$ cat config.mk
export PLATFORM = ihp-sg13g2
export DESIGN_NAME = rst_seq_flat
export DESIGN_NICKNAME = d
export VERILOG_FILES = /design/src/rtl/rst_seq_if.sv /design/src/rtl/rst_seq.sv /design/src/flat_wrapper.sv
export SDC_FILE = /design/constraint.sdc
export NUM_CORES = 1
export LEC_CHECK = 0
export BUFFER_PORTS_ARGS = -buffer_cell sg13g2_buf_2
export CAP_MARGIN = 30
export CORE_AREA = 24 24 87 90
export DETAILED_ROUTE_END_ITERATION = 10
export DIE_AREA = 0 0 111 114
export PLACE_DENSITY = 0.69
export SKIP_CTS_REPAIR_TIMING = 1
export SLEW_MARGIN = 10
export SYNTH_ARGS = -nofsm -noshare
export SYNTH_HDL_FRONTEND = slang
export SYNTH_SLANG_ARGS = --single-unit
$ cat constraint.sdc
create_clock -name clk -period 1.4 [get_ports clk]
set_input_delay 0.07 -clock clk [delete_from_list [all_inputs] [get_ports clk]]
set_output_delay 0.07 -clock clk [all_outputs]
set_load 0.005 [all_outputs]
$ cat src/rtl/rst_seq_if.sv
// rst_seq_if: groups the reset sequencer's request/acknowledge and reset outputs.
//
// Signals:
//   soft_rst_req  level request for a sequenced soft reset (slave -> master)
//   wdt_kick      watchdog restart pulse (slave -> master)
//   soft_rst_ack  soft-reset acknowledge (master -> slave)
//   rst_out_n     active-low stage resets, bit 0 releases first (master -> slave)
//   seq_done      high once every stage is released (master -> slave)
//   rst_cause     cause of the last sequence: 01 ext, 10 soft, 11 watchdog
//
// Modports: master = the sequencer, slave = the consumer of the resets.
interface rst_seq_if #(
    parameter int unsigned NUM_STAGES = 4
) ();
    logic                  soft_rst_req;
    logic                  wdt_kick;
    logic                  soft_rst_ack;
    logic [NUM_STAGES-1:0] rst_out_n;
    logic                  seq_done;
    logic [1:0]            rst_cause;

    modport master (
        input  soft_rst_req,
        input  wdt_kick,
        output soft_rst_ack,
        output rst_out_n,
        output seq_done,
        output rst_cause
    );

    modport slave (
        output soft_rst_req,
        output wdt_kick,
        input  soft_rst_ack,
        input  rst_out_n,
        input  seq_done,
        input  rst_cause
    );
endinterface

$ cat src/rtl/rst_seq.sv
// rst_seq: reset sequencer. Synchronizes release of the raw asynchronous reset,
// stretches it, then releases NUM_STAGES active-low stage resets in order spaced
// by STAGE_GAP cycles. A four-phase soft-reset handshake re-runs the sequence from
// the stretch phase.
//
// Optional feature: define RST_SEQ_WDT_EN to build a watchdog that re-runs the
// sequence (cause 11) when no wdt_kick arrives for WDT_CYCLES cycles in RUN.
//
// Ports:
//   clk   single clock, rising edge
//   rst   asynchronous active-high reset
//   bus   rst_seq_if.master: soft_rst_req/wdt_kick in; soft_rst_ack, rst_out_n,
//         seq_done, rst_cause out (all registered)
//
// Parameter limits: NUM_STAGES >= 1, SYNC_STAGES >= 2, STRETCH_CYCLES >= 1,
// STAGE_GAP >= 1.
module rst_seq #(
    parameter int unsigned NUM_STAGES     = 4,
    parameter int unsigned SYNC_STAGES    = 2,
    parameter int unsigned STRETCH_CYCLES = 16,
    parameter int unsigned STAGE_GAP      = 8,
    parameter int unsigned WDT_CYCLES     = 1000
) (
    input  logic      clk,
    input  logic      rst,
    rst_seq_if.master bus
);
    // One counter serves both the stretch phase and the inter-stage gap.
    localparam int unsigned CntMax = (STRETCH_CYCLES > STAGE_GAP) ? STRETCH_CYCLES : STAGE_GAP;
    localparam int unsigned CntW   = (CntMax > 1) ? $clog2(CntMax) : 1;
    localparam int unsigned IdxW   = $clog2(NUM_STAGES + 1);

    typedef enum logic [2:0] {
        StHold,
        StStretch,
        StRelease,
        StRun,
        StSoftAssert
    } state_e;

    state_e                  state_q;
    logic [SYNC_STAGES-1:0]  sync_q;
    logic [CntW-1:0]         cnt_q;
    logic [IdxW-1:0]         idx_q;      // next stage to release
    logic [NUM_STAGES-1:0]   rst_out_n_q;
    logic                    seq_done_q;
    logic                    soft_rst_ack_q;
    logic [1:0]              rst_cause_q;

`ifdef RST_SEQ_WDT_EN
    localparam int unsigned WdtW = (WDT_CYCLES > 1) ? $clog2(WDT_CYCLES) : 1;
    logic [WdtW-1:0] wdt_q;
`else
    logic unused_wdt;
    assign unused_wdt = bus.wdt_kick & (WDT_CYCLES != 0);
`endif

    function automatic logic [NUM_STAGES-1:0] stage_bit(input logic [IdxW-1:0] idx);
        logic [NUM_STAGES-1:0] m;
        m = '0;
        for (int unsigned k = 0; k < NUM_STAGES; k++) begin
            if (idx == IdxW'(k)) m[k] = 1'b1;
        end
        return m;
    endfunction

    always_ff @(posedge clk or posedge rst) begin
        if (rst) begin
            state_q        <= StHold;
            sync_q         <= '0;
            cnt_q          <= '0;
            idx_q          <= '0;
            rst_out_n_q    <= '0;
            seq_done_q     <= 1'b0;
            soft_rst_ack_q <= 1'b0;
            rst_cause_q    <= 2'b01;
`ifdef RST_SEQ_WDT_EN
            wdt_q          <= '0;
`endif
        end else begin
            // Release of rst only reaches the FSM through this shift chain.
            sync_q <= {sync_q[SYNC_STAGES-2:0], 1'b1};

            unique case (state_q)
                StHold: begin
                    if (sync_q[SYNC_STAGES-1]) begin
                        state_q <= StStretch;
                        cnt_q   <= '0;
                    end
                end

                StStretch: begin
                    if (cnt_q == CntW'(STRETCH_CYCLES - 1)) begin
                        state_q     <= StRelease;
                        cnt_q       <= '0;
                        idx_q       <= IdxW'(1);
                        rst_out_n_q <= NUM_STAGES'(1);
                    end else begin
                        cnt_q <= cnt_q + 1'b1;
                    end
                end

                StRelease: begin
                    if (idx_q == IdxW'(NUM_STAGES)) begin
                        state_q    <= StRun;
                        seq_done_q <= 1'b1;
`ifdef RST_SEQ_WDT_EN
                        wdt_q      <= '0;
`endif
                    end else if (cnt_q == CntW'(STAGE_GAP - 1)) begin
                        rst_out_n_q <= rst_out_n_q | stage_bit(idx_q);
                        idx_q       <= idx_q + 1'b1;
                        cnt_q       <= '0;
                    end else begin
                        cnt_q <= cnt_q + 1'b1;
                    end
                end

                StRun: begin
                    // Soft request outranks both kick and timeout.
                    if (bus.soft_rst_req) begin
                        state_q        <= StSoftAssert;
                        rst_out_n_q    <= '0;
                        seq_done_q     <= 1'b0;
                        soft_rst_ack_q <= 1'b1;
                        rst_cause_q    <= 2'b10;
`ifdef RST_SEQ_WDT_EN
                    end else if (bus.wdt_kick) begin
                        wdt_q <= '0;
                    end else if (wdt_q == WdtW'(WDT_CYCLES - 1)) begin
                        state_q     <= StStretch;
                        cnt_q       <= '0;
                        rst_out_n_q <= '0;
                        seq_done_q  <= 1'b0;
                        rst_cause_q <= 2'b11;
                    end else begin
                        wdt_q <= wdt_q + 1'b1;
`endif
                    end
                end

                StSoftAssert: begin
                    if (!bus.soft_rst_req) begin
                        state_q        <= StStretch;
                        cnt_q          <= '0;
                        soft_rst_ack_q <= 1'b0;
                    end
                end

                default: begin
                    state_q <= StHold;
                end
            endcase
        end
    end

    assign bus.rst_out_n    = rst_out_n_q;
    assign bus.seq_done     = seq_done_q;
    assign bus.soft_rst_ack = soft_rst_ack_q;
    assign bus.rst_cause    = rst_cause_q;
endmodule

$ cat src/flat_wrapper.sv
// flat-port wrapper written by rule: the top's interface ports become plain ports
module rst_seq_flat 
#(
    parameter int unsigned NUM_STAGES     = 4,
    parameter int unsigned SYNC_STAGES    = 2,
    parameter int unsigned STRETCH_CYCLES = 16,
    parameter int unsigned STAGE_GAP      = 8,
    parameter int unsigned WDT_CYCLES     = 1000
)
  (clk, rst, bus_soft_rst_req, bus_wdt_kick, bus_soft_rst_ack, bus_rst_out_n, bus_seq_done, bus_rst_cause);
  rst_seq_if #(.NUM_STAGES(NUM_STAGES)) bus_i ();
  input  logic clk;
  input  logic rst;
  input wire logic [$bits(bus_i.soft_rst_req)-1:0] bus_soft_rst_req;
  input wire logic [$bits(bus_i.wdt_kick)-1:0] bus_wdt_kick;
  output wire logic [$bits(bus_i.soft_rst_ack)-1:0] bus_soft_rst_ack;
  output wire logic [$bits(bus_i.rst_out_n)-1:0] bus_rst_out_n;
  output wire logic [$bits(bus_i.seq_done)-1:0] bus_seq_done;
  output wire logic [$bits(bus_i.rst_cause)-1:0] bus_rst_cause;
  assign bus_i.soft_rst_req = bus_soft_rst_req;
  assign bus_i.wdt_kick = bus_wdt_kick;
  assign bus_soft_rst_ack = bus_i.soft_rst_ack;
  assign bus_rst_out_n = bus_i.rst_out_n;
  assign bus_seq_done = bus_i.seq_done;
  assign bus_rst_cause = bus_i.rst_cause;
  rst_seq #(.NUM_STAGES(NUM_STAGES), .SYNC_STAGES(SYNC_STAGES), .STRETCH_CYCLES(STRETCH_CYCLES), .STAGE_GAP(STAGE_GAP), .WDT_CYCLES(WDT_CYCLES)) u_core (.clk(clk), .rst(rst), .bus(bus_i));
endmodule
* After elaboration in Yosys (flattened, before gate mapping)
Cells that the tools add are included.
Storage, ports and cells: register bits after elaboration 20, bits of input ports 4, output and inout bits 8, logic and storage cells 85
Operators by class: add/subtract/negate cells 2, equal/unequal tests 17, mux-type cells 43, bitwise logic cells 1, reductions and logical operators 14
Operators by type and width (count):
- 4-bit 2-to-1 mux | 9
- 3-bit 2-to-1 mux | 8
- 1-bit 2-to-1 mux | 20
- 4-bit case mux with 4 select lines | 1
- 3-bit case mux with 5 select lines | 1
- 3-bit by 2-bit equality test with 1-bit output, second input constant | 4
- 4-bit case mux with 3 select lines | 1
- 5-bit AND reduction | 2
- 2-bit by 1-bit inequality test with 1-bit output, second input constant | 4
- 4-bit AND reduction | 2
- 3-bit by 1-bit equality test with 1-bit output, second input constant | 2
- 3-bit equality test, second input constant | 2
- 3-bit zero test | 2
- 2-bit inequality test, second input constant | 3
- 3-bit case mux with 2 select lines | 1
- 3-bit AND reduction | 2
- 2-bit nonzero test | 3
- 4-bit by 1-bit adder with 4-bit output, second input constant | 1
- 4-bit by 3-bit equality test with 1-bit output, second input constant | 1
- 4-bit equality test, second input constant | 1
- 4-bit OR | 1
- 1-bit case mux with 2 select lines | 2
- 4-bit nonzero test | 1
- 3-bit by 1-bit adder with 3-bit output, second input constant | 1
- 2 further kinds | 2

* Depth between registers and ports, before layout
Gate-level depths: netlist of the first run.
depth in word-level cells 9, mapped depth 6, depth with buffers taken out 5

* Least setup slack after synthesis of the first run
No wires, ideal clock.
path kind register to register, start point register u_core.cnt_q[0], end point register u_core.rst_out_n_q[1], in the netlist u_core.bus.rst_out_n[1], library setup time 0.116 ns, arrival 0.959 ns, required time 1.284 ns, setup slack 0.325 ns, stages on the path, launching flop included 6, path buffers 0, clock period less this slack 1.075 ns, cells stage by stage dfrbpq_1 nand3_1 or2_2 or4_1 o21ai_1 and2_1
Between the ends: word-level cells in the longest chain between the ends 3, elaborated cells on any way between the ends 5, classes of those cells eq/ne: 4; reduce/logical: 1
RTL lines:
- from (decl) | RTL line rst_seq.sv:43 | logic [CntW-1:0] cnt_q;
- from (signal assigned) | RTL line rst_seq.sv:99 | cnt_q <= cnt_q + 1'b1;
- from (signal assigned) | RTL line rst_seq.sv:115 | cnt_q <= cnt_q + 1'b1;
- 4-bit by 3-bit equality test with 1-bit output or 4-bit equality test (tied branches) | RTL line rst_seq.sv:110, rst_seq.sv:93
- 2-bit by 1-bit inequality test with 1-bit output (no line)
- 5-bit AND reduction (no line) (*)
- to (signal assigned) | RTL line rst_seq.sv:111 | rst_out_n_q <= rst_out_n_q | stage_bit(idx_q);
- to (decl) | RTL line rst_seq.sv:45 | logic [NUM_STAGES-1:0] rst_out_n_q;
Every way passes the cells marked *; elsewhere a longest branch is shown, timed or not. A chain may end at the register's enable or synchronous reset.

* Worst setup path in the final report of the first run
start point register u_core.state_q[0], end point register u_core.cnt_q[1]
Between the ends: word-level cells in the longest chain between the ends 3, elaborated cells on any way between the ends 10, classes of those cells eq/ne: 6; mux: 1; reduce/logical: 3
RTL lines:
- from (decl) | RTL line rst_seq.sv:41 | state_e state_q;
- from (signal assigned) | RTL line rst_seq.sv:69 | state_q <= StHold;
- from (signal assigned) | RTL line rst_seq.sv:87 | state_q <= StStretch;
- from (signal assigned) | RTL line rst_seq.sv:94 | state_q <= StRelease;
- 3-bit by 1-bit equality test with 1-bit output, or another cell as far along | RTL line rst_seq.sv:84 | unique case (state_q)
- 4-bit nonzero test (no line), or another cell as far along
- 4-bit AND reduction (no line)
Parallel ways exist; a longest one is shown, timed or not.

==> results.yml, run 1 <==
sta:
  min_period_ns: 1.17
  fmax_ghz: 0.858
  drv_fanout: 0
  slew_headroom_pct: 86.1
  skew_ns: 0.00815
  setup_viol: 0
  rsz0062_at_grt: "no"
  layout_setup_ws_ns: 0.234
  tns_ns: 0
  slew_viol_final: 0
  worst_pin_slew_ns: 0.348
  hold_violations: 0
  fin_crit_sh_pct: 83.3
global_routing:
  grt.total_usage_pct: 3.60
  antenna_found_initial: 0
  grt_pass1_vias: 832
  grt_remaining_overflow: 0
  grt_pass1_wl_um: 4960
  grt_start_max_net_pins: 9
place:
  dp_hpwl_um: 2300
  post-place-ws_ns: 0.253
  gp_congestion: 0.494
  io_buffers: 10
clock_tree:
  cts_buffers: 5
  root_buffer: "buf_2"
  cts_buffer_depth: 2
  clk_latency_ns: 0.19
  path_clk_slew_ns: 0.05
  htreeDepth: 2
  tritoncts: "done"
  cts_sinks: 20
worst_setup_path:
  crit_type: "register to register"
  r2r-end: "u_core.cnt_q[1]"
  critical_path.max_fanout: 8
  worstSetupEndpointType: "register"
  r2r_start: "u_core.state_q[0]"
  rrSetupSlack_ns: 0.23
  worstSetupStartpointType: "register"
  reg2reg_depth: 4
  required_ns: 1.47
  worstPathArrival_ns: 1.24
drt:
  num_vias: 848
  avgRoutedWirePerCell_um: 21.6
  finalWirelength_um: 2940
  drc: 0
  metal2Wirelength_um: 1540
  route.metal4.wl_um: 84
  ant_nets: 0
  dr.first_iter.drc_count: 84
  wl_metal3_um: 1310
  via_per_inst: 6.24
  first_pass_iters: 4
synthesis:
  yosysSeqAreaShare_pct: 52.5
  syn_avg_cell_area_um2: 15.7
  synth_cell_type_count: 28
  synthFlopType: "dfrbpq_1"
  synth_area_um2: 1870
  syn-instance-count: 119
  synth_fp_nets: 123
  ys_seq_elements: 20
  yosysWarnings: 1
  synth_area_leader_cell: "dfrbpq_1"
  ys_top_cells_by_area: "dfrbpq_1 (52%), o21ai_1 (8.7%), a21oi_1 (5.8%)"
  yosysTopAreaCellShare_pct: 52.5
final_layout:
  layout.nets: 142
  fin_util_pct: 52.8
  final_cell_mix: "dfrbpq_1 (20), o21ai_1 (18), buf_2 (15), nand2_1 (14), a21oi_1 (12)"
  final_common_cell: "dfrbpq_1"
  layout-drive-gt1-share_pct: 13.2
  area_delta_synth_final_pct: 7.58
  antenna_cells: 0
die:
  die_h_um: 114
  die_x_um: 111
  core-area_um2: 3800
  nWellTaps: 0
  pin_count: 12
  start_util_pct: 49.1
  dieArea_um2: 12700
  num_rows: 16
flow_run:
  drv_cap: 0
hold_path:
  hp-start: "bus_soft_rst_req"
  holdPathEnd: "u_core.state_q[2]"
  hold_depth: 2
  hp-class: "input pin to register"
run_status:
  status: "completed"
pwr:
  finalPower_mw: 1.58
  p_per_area_nw_per_um2: 785
  p_leak_nw: 118
  ir_drop_mv: 4.13
how the worst max path moves through the flow:
stage / end / cells past startpoint / startpoint
2_1_floorplan: u_core.bus.rst_out_n[1] / 5 / u_core.cnt_q[0]
3_3_place_gp: u_core.cnt_q[2] / 4 / u_core.state_q[0]
3_5_place_dp: u_core.cnt_q[1] / 5 / u_core.state_q[0]
4_1_cts: u_core.cnt_q[1] / 5 / u_core.state_q[0]
5_1_grt: u_core.cnt_q[1] / 4 / u_core.state_q[0]
6_report: u_core.cnt_q[1] / 4 / u_core.state_q[0]
area by class of cell:
cell class	count	area, um^2
fillers	227	1790
flip-flops and latches	20	980
multi-input cells	88	811
repair buffers	15	127
clock buffers	5	45.4
inverters	7	38.1
tie cells	1	7.26
power by group:
group	internal [mW]	switching, mW
clock network	0.0710	0.113
registers	0.953	0.0926
logic	0.170	0.177
total	1.19	0.383
through the flow:
step	area, um^2	cells	hold WS (ns)
final	2010	136	0.0862
after global routing	2010	136	0.0680
after CTS	2010	136	0.0736
after detailed placement	1960	131	0.188
after global placement	1960	131	0.186
after floorplan	1870	119	0.157
worst max-delay path, cell delays in order (launching register included):
cell      delay [ns]
dfrbpq_1        0.27
inv_1           0.18
a221oi_1        0.34
or2_1           0.19
o21ai_1         0.07
per-layer routing:
metal / global-route usage, % / share of wire [%]
Metal4: 0 / 2.9
Metal3: 5.80 / 45
Metal5: 0 / 0
Metal2: 9.02 / 52
synth_stat cells (2+ instances only):
cell,number
a21oi_1,12
a22oi_1,2
and2_1,4
dfrbpq_1,20
inv_1,7
nand2_1,14
nand2b_1,7
nor2_1,10
nor2b_1,2
nor3_1,4
o21ai_1,18
or2_1,3
state kept, by name, indices dropped and copies added (netlist names):
signal,flops
u_core.sync_q,2
u_core.bus.rst_cause,2
u_core.bus.soft_rst_ack,1
u_core.bus.rst_out_n,4
u_core.bus.seq_done,1
u_core.idx_q,3
u_core.cnt_q,4
u_core.state_q,3
cell families (layout without fill, tap and decap cells):
kind of cell | after synthesis | count (layout) | synth area share, %
compound gates | 34 | 34 | 17.2
xor+xnor | 1 | 1 | 0.777
mux | 1 | 1 | 0.972
flops | 20 | 20 | 52.5
simple gates | 52 | 52 | 24.5
other cells | 1 | 1 | 0.389
buf+inv | 10 | 27 | 3.69
Power figures use the tool's default switching activity.
==> run 2: changes to the inputs <==
--- a/config.mk
+++ b/config.mk
@@ -5,12 +5,13 @@
 export SDC_FILE = /design/constraint.sdc
 export NUM_CORES = 1
 export LEC_CHECK = 0
+export ABC_AREA = 1
 export BUFFER_PORTS_ARGS = -buffer_cell sg13g2_buf_2
 export CAP_MARGIN = 30
 export CORE_AREA = 24 24 87 90
 export DETAILED_ROUTE_END_ITERATION = 10
 export DIE_AREA = 0 0 111 114
-export PLACE_DENSITY = 0.69
+export PLACE_DENSITY = 0.71
 export SKIP_CTS_REPAIR_TIMING = 1
 export SLEW_MARGIN = 10
 export SYNTH_ARGS = -nofsm -noshare
==> constraint.sdc (replaced) <==
create_clock -name clk -period 1.1 [get_ports clk]
set_input_delay 0.055 -clock clk [delete_from_list [all_inputs] [get_ports clk]]
set_output_delay 0.055 -clock clk [all_outputs]
set_load 0.005 [all_outputs]
==> run 2 against run 1 <==
  * Synthesized cell count increased by 18%
  * Sequential power increased by 21%
  * Non-clock buffer count increased by 2
  * Clock skew about the same
  * Clock-buffer cell count unchanged
  * Global-route usage increased by 0.23 points
  * Core utilization increased by 4.1 points
  * Sequential share of layout area decreased by 3.3 points
  * Area after synthesis increased by 5.2%
  * Largest power group unchanged
==> results.yml, run 2 <==
synthesis:
  synthFlopType: "dfrbpq_1"
  synth_mux_area_share_pct: 0
  yosysWarnings: 1
  ys_seq_elements: 20
  synthSimpleGateAreaFrac_pct: 36.4
  yosysTopAreaCellShare_pct: 49.9
  ys_top_cells_by_area: "dfrbpq_1 (50%), nand2_1 (16%), nor2_1 (6.3%)"
  synth_top_cells_by_count: "nand2_1 (42), dfrbpq_1 (20), nor2_1 (17)"
  synth_cell_type_count: 21
  yosysSeqAreaShare_pct: 49.9
  synth_area_um2: 1960
  syn_avg_cell_area_um2: 14.0
  yosysMostFrequentCell: "nand2_1"
  syn-instance-count: 140
  synth-xor-area-share_pct: 2.22
  synth_comb_area_leader: "simple AND/OR/NAND/NOR gates"
  synth_compound_area_share_pct: 5.26
  synth_area_leader_cell: "dfrbpq_1"
  synth_fp_nets: 144
sta:
  slew_headroom_pct: 91.7
  slew_viol_final: 0
  fin_crit_sh_pct: 92.1
  fmax_ghz: 0.987
  min_period_ns: 1.01
  worst_pin_slew_ns: 0.208
  hold_violations: 0
  setup_viol: 0
  skew_ns: 0.00835
  drv_fanout: 0
clock_tree:
  cts_sinks: 20
  clk_latency_ns: 0.19
  root_buffer: "buf_2"
  cts_buffer_depth: 2
  htreeDepth: 2
  cts_buffers: 5
  path_clk_slew_ns: 0.06
  tritoncts: "done"
worst_setup_path:
  required_ns: 1.17
  worstSetupStartpointType: "register"
  crit_type: "register to register"
  r2r_start: "u_core.cnt_q[1]"
  critPathLaunch: "u_core.cnt_q[1]"
  r2r-end: "u_core.bus.rst_out_n[0]"
  reg2reg_depth: 7
  rrSetupSlack_ns: 0.09
  worstSetupEndpointType: "register"
  critical_path.max_fanout: 8
  worstPathArrival_ns: 1.09
final_layout:
  final_cell_mix: "nand2_1 (42), buf_2 (17), dfrbpq_1 (17), inv_1 (16), nor2_1 (16)"
  antenna_cells: 0
  layout-drive-gt1-share_pct: 22.2
  area_delta_synth_final_pct: 10.2
  fin_util_pct: 56.9
  layout.nets: 168
  final_common_cell: "nand2_1"
  finalNonFillerCells: 162
place:
  dpl.cell_count: 152
  gp_congestion: 0.488
  io_buffers: 10
  dp_hpwl_um: 2480
pwr:
  ir_drop_mv: 28.7
  p_per_area_nw_per_um2: 1080
  p_leak_nw: 111
global_routing:
  antenna_found_initial: 0
  grt_pass1_vias: 878
  grt.total_usage_pct: 3.83
  grt_start_max_net_pins: 9
  grt_remaining_overflow: 0
  grt_pass1_wl_um: 5240
die:
  num_rows: 16
  pin_count: 12
  dieArea_um2: 12700
  core-area_um2: 3800
  die_x_um: 111
  start_util_pct: 51.7
  nWellTaps: 0
  die_h_um: 114
drt:
  ant_nets: 0
  drc: 0
  dr.first_iter.drc_count: 140
  finalWirelength_um: 3180
  avgRoutedWirePerCell_um: 19.6
  metal2Wirelength_um: 1870
  route.metal4.wl_um: 94
  num_vias: 899
  via_per_inst: 5.55
  wl_metal3_um: 1210
  first_pass_iters: 4
hold_path:
  holdPathEnd: "u_core.state_q[2]"
  hp-start: "bus_soft_rst_req"
  hp-class: "input pin to register"
  hold_depth: 3
flow_run:
  drv_cap: 0
run_status:
  status: "completed"
[run 2: cell types whose count changed after synthesis, moves of 6 or more]
cell      change
nand3_1       +8
nor2_1        +7
nand2b_1      -6
nand2_1      +28
o21ai_1      -15
inv_1         +9
[run 2: layer usage]
| metal | GRT usage (%) | part of all wire, % | up-vias |
|---|---|---|---|
| Metal2 | 10.7 | 59 | 389 |
| Metal4 | 0.116 | 3.0 | 0 |
| Metal1 | - | - | 490 |
| Metal3 | 5.26 | 38 | 20 |
| Metal5 | 0 | 0 | - |
[run 2: worst max-delay path by stage]
stage | to | slack, ns | cells past startpoint
after floorplan | u_core.state_q[1] | 0.23 | 8
after detailed placement | u_core.idx_q[2] | 0.09 | 6
final | u_core.bus.rst_out_n[0] | 0.09 | 7
after global placement | u_core.state_q[1] | 0.12 | 9
after global routing | u_core.state_q[1] | -0.0003 | 9
after CTS | u_core.cnt_q[0] | 0.06 | 8
[run 2: through the flow]
stage               area (um^2)  total power, mW  setup slack, ns  hold slack (ns)  setup TNS, ns
floorplan                  1970             1.86            0.232            0.158              0
global placement           2070             2.02            0.121            0.184              0
detailed placement         2070             2.06           0.0856            0.200              0
CTS                        2120             2.29           0.0605           0.0372              0
global route               2160             2.51        -0.000349           0.0338      -0.000349
finish                     2160             2.33           0.0864           0.0458              0
[run 2: cells by family after synthesis]
group           count (synthesis)
other cells                     1
buf+inv                        19
xor+xnor                        3
compound gates                 11
flops                          20
simple gates                   86
[run 2: power breakdown]
group          switching [mW]  internal [mW]
Clock                   0.146         0.0903
Combinational           0.513          0.309
Sequential             0.0898           1.18
[run 2: final cells by class]
cell class / count / area (um^2)
inverter: 19 / 116
clock buffer: 5 / 45.4
timing repair buffer: 17 / 145
sequential: 20 / 985
fill: 213 / 1640
tie: 1 / 7.26
multi-input combinational: 100 / 865
[run 2: critical path, stage by stage (launching register included)]
cell      delay [ns]
dfrbpq_2        0.22
nand3_1         0.12
nor2_1          0.10
nor2b_2         0.06
nor2_2          0.16
buf_1           0.11
nand3_1         0.08
nand2_1         0.05
==> run 3: changes to the inputs <==
--- a/config.mk
+++ b/config.mk
@@ -11,7 +11,7 @@
 export CORE_AREA = 24 24 87 90
 export DETAILED_ROUTE_END_ITERATION = 10
 export DIE_AREA = 0 0 111 114
-export PLACE_DENSITY = 0.71
+export PLACE_DENSITY = 0.74
 export SKIP_CTS_REPAIR_TIMING = 1
 export SLEW_MARGIN = 10
 export SYNTH_ARGS = -nofsm -noshare
==> constraint.sdc (replaced) <==
create_clock -name clk -period 0.9 [get_ports clk]
set_input_delay 0.045 -clock clk [delete_from_list [all_inputs] [get_ports clk]]
set_output_delay 0.045 -clock clk [all_outputs]
set_load 0.005 [all_outputs]
==> run 3 against run 2 <==
  * Power up 35%
  * Cell area up 14%
  * Critical path type unchanged
  * The run now ends with setup timing unresolved
  * Fmax up 6.3%
  * Sequential share of layout area down 5.3 points
  * Die area unchanged
  * Largest power group unchanged
  * Wire length up 5.8%
  * Clock power up 23%
  * Sequential power up 22%
  * Sequential cell count unchanged
  * Core utilization up 7.8 points
  * Non-clock buffer count up 30
==> results.yml, run 3 (synthesized netlist as in run 2, its figures left out) <==
final_layout:
  antenna_cells: 0
  layout-drive-gt1-share_pct: 29.7
  final_cell_mix: "buf_1 (36), nand2_1 (33), buf_2 (16), inv_1 (15), dfrbpq_1 (14)"
  final_common_cell: "buf_1"
  design_area_um2: 2460
  area_delta_synth_final_pct: 25.2
  layout.nets: 198
drt:
  avgRoutedWirePerCell_um: 17.5
  ant_nets: 0
  via_per_inst: 5.16
  drc: 0
  finalWirelength_um: 3360
  num_vias: 990
  dr.first_iter.drc_count: 78
  first_pass_iters: 4
flow_run:
  drv_cap: 0
clock_tree:
  cts_sinks: 20
  clk_latency_ns: 0.19
  tritoncts: "done"
  path_clk_slew_ns: 0.06
  htreeDepth: 2
  cts_buffer_depth: 2
  cts_buffers: 5
  root_buffer: "buf_2"
sta:
  slew_headroom_pct: 92.1
  min_period_ns: 0.953
  drv_fanout: 0
  layout_setup_ws_ns: -0.0534
  skew_ns: 0.00899
  fin_crit_sh_pct: 106
  hold_violations: 0
  setup_viol: 13
  fmax_ghz: 1.05
  rsz0062_at_grt: "yes"
  holdWs_ns: 0.0569
  slew_viol_final: 0
  worst_pin_slew_ns: 0.197
place:
  gp_congestion: 0.488
  post-place-ws_ns: -0.0495
  dp_hpwl_um: 2620
  dpl_cell_area_um2: 2290
  io_buffers: 10
global_routing:
  antenna_found_initial: 0
  grt_pass1_wl_um: 5320
  grt_start_max_net_pins: 9
  grt.total_usage_pct: 3.83
  grt_pass1_vias: 959
  grt_remaining_overflow: 0
  grt.metal2_usage_pct: 10.5
  grt_busiest_layer: "Metal2"
  grt_use_metal3_pct: 5.54
  use_metal4_pct: 0
die:
  core-area_um2: 3800
  start_util_pct: 51.7
  dieArea_um2: 12700
  pin_count: 12
  nWellTaps: 0
  die_h_um: 114
  num_rows: 16
  die_x_um: 111
pwr:
  p_per_area_nw_per_um2: 1280
  p_leak_nw: 94.8
  finalPower_mw: 3.15
  ir_drop_mv: 10.8
worst_setup_path:
  worstSetupStartpointType: "register"
  worstPathArrival_ns: 1.03
  crit_type: "register to register"
  required_ns: 0.97
  critical_path.max_fanout: 6
  worstSetupEndpointType: "register"
hold_path:
  hp-class: "input pin to register"
run_status:
  violations: "setup timing"
  status: "complete, but fails checks"
run 3: area by class of cell:
type | instances | area, um^2
flip-flops and latches | 20 | 991
inverters | 19 | 118
multi-input cells | 100 | 938
tie cells | 1 | 7.26
clock buffers | 5 | 45.4
repair buffers | 47 | 361
fillers | 206 | 1340
run 3: per-layer routing:
layer,vias up,wire length [um]
Metal1,552,-
Metal2,412,2010
Metal3,26,1260
Metal4,0,86
Metal5,-,0
run 3: critical path: stages (launching register included):
cell	delay, ns
dfrbpq_2	0.22
inv_4	0.04
nor2_2	0.06
nand2b_2	0.12
nand2_2	0.07
nor2_2	0.05
nor3_2	0.15
nand2_1	0.08
nand2_1	0.04
run 3: worst paths after layout:
path | cells after the start | slack [ns] | to | startpoint
max | 8 | -0.05 | u_core.cnt_q[0] | u_core.state_q[1]
min | 3 | 0.06 | u_core.state_q[2] | bus_soft_rst_req
max reg2reg | 8 | -0.05 | u_core.cnt_q[0] | u_core.state_q[1]
min reg2reg | 0 | 0.20 | u_core.sync_q[1] | u_core.sync_q[0]
max in group asynchronous | 3 | 0.48 | u_core.bus.rst_out_n[0] | rst
min in group asynchronous | 2 | 0.15 | u_core.bus.rst_cause[1] | rst
run 3: metrics by stage:
stage	utilization, %	setup TNS [ns]	instances
global route	64.7	-1.59	192
CTS	61.4	-0.715	187
global placement	60.2	-0.182	182
detailed placement	60.2	-0.455	182
finish	64.7	-0.415	192
floorplan	-	0	140
run 3: report_power, final:
part           internal (mW)  switching (mW)
sequential              1.45          0.0903
combinational          0.548           0.761
clock                  0.111           0.180
total                   2.11            1.03
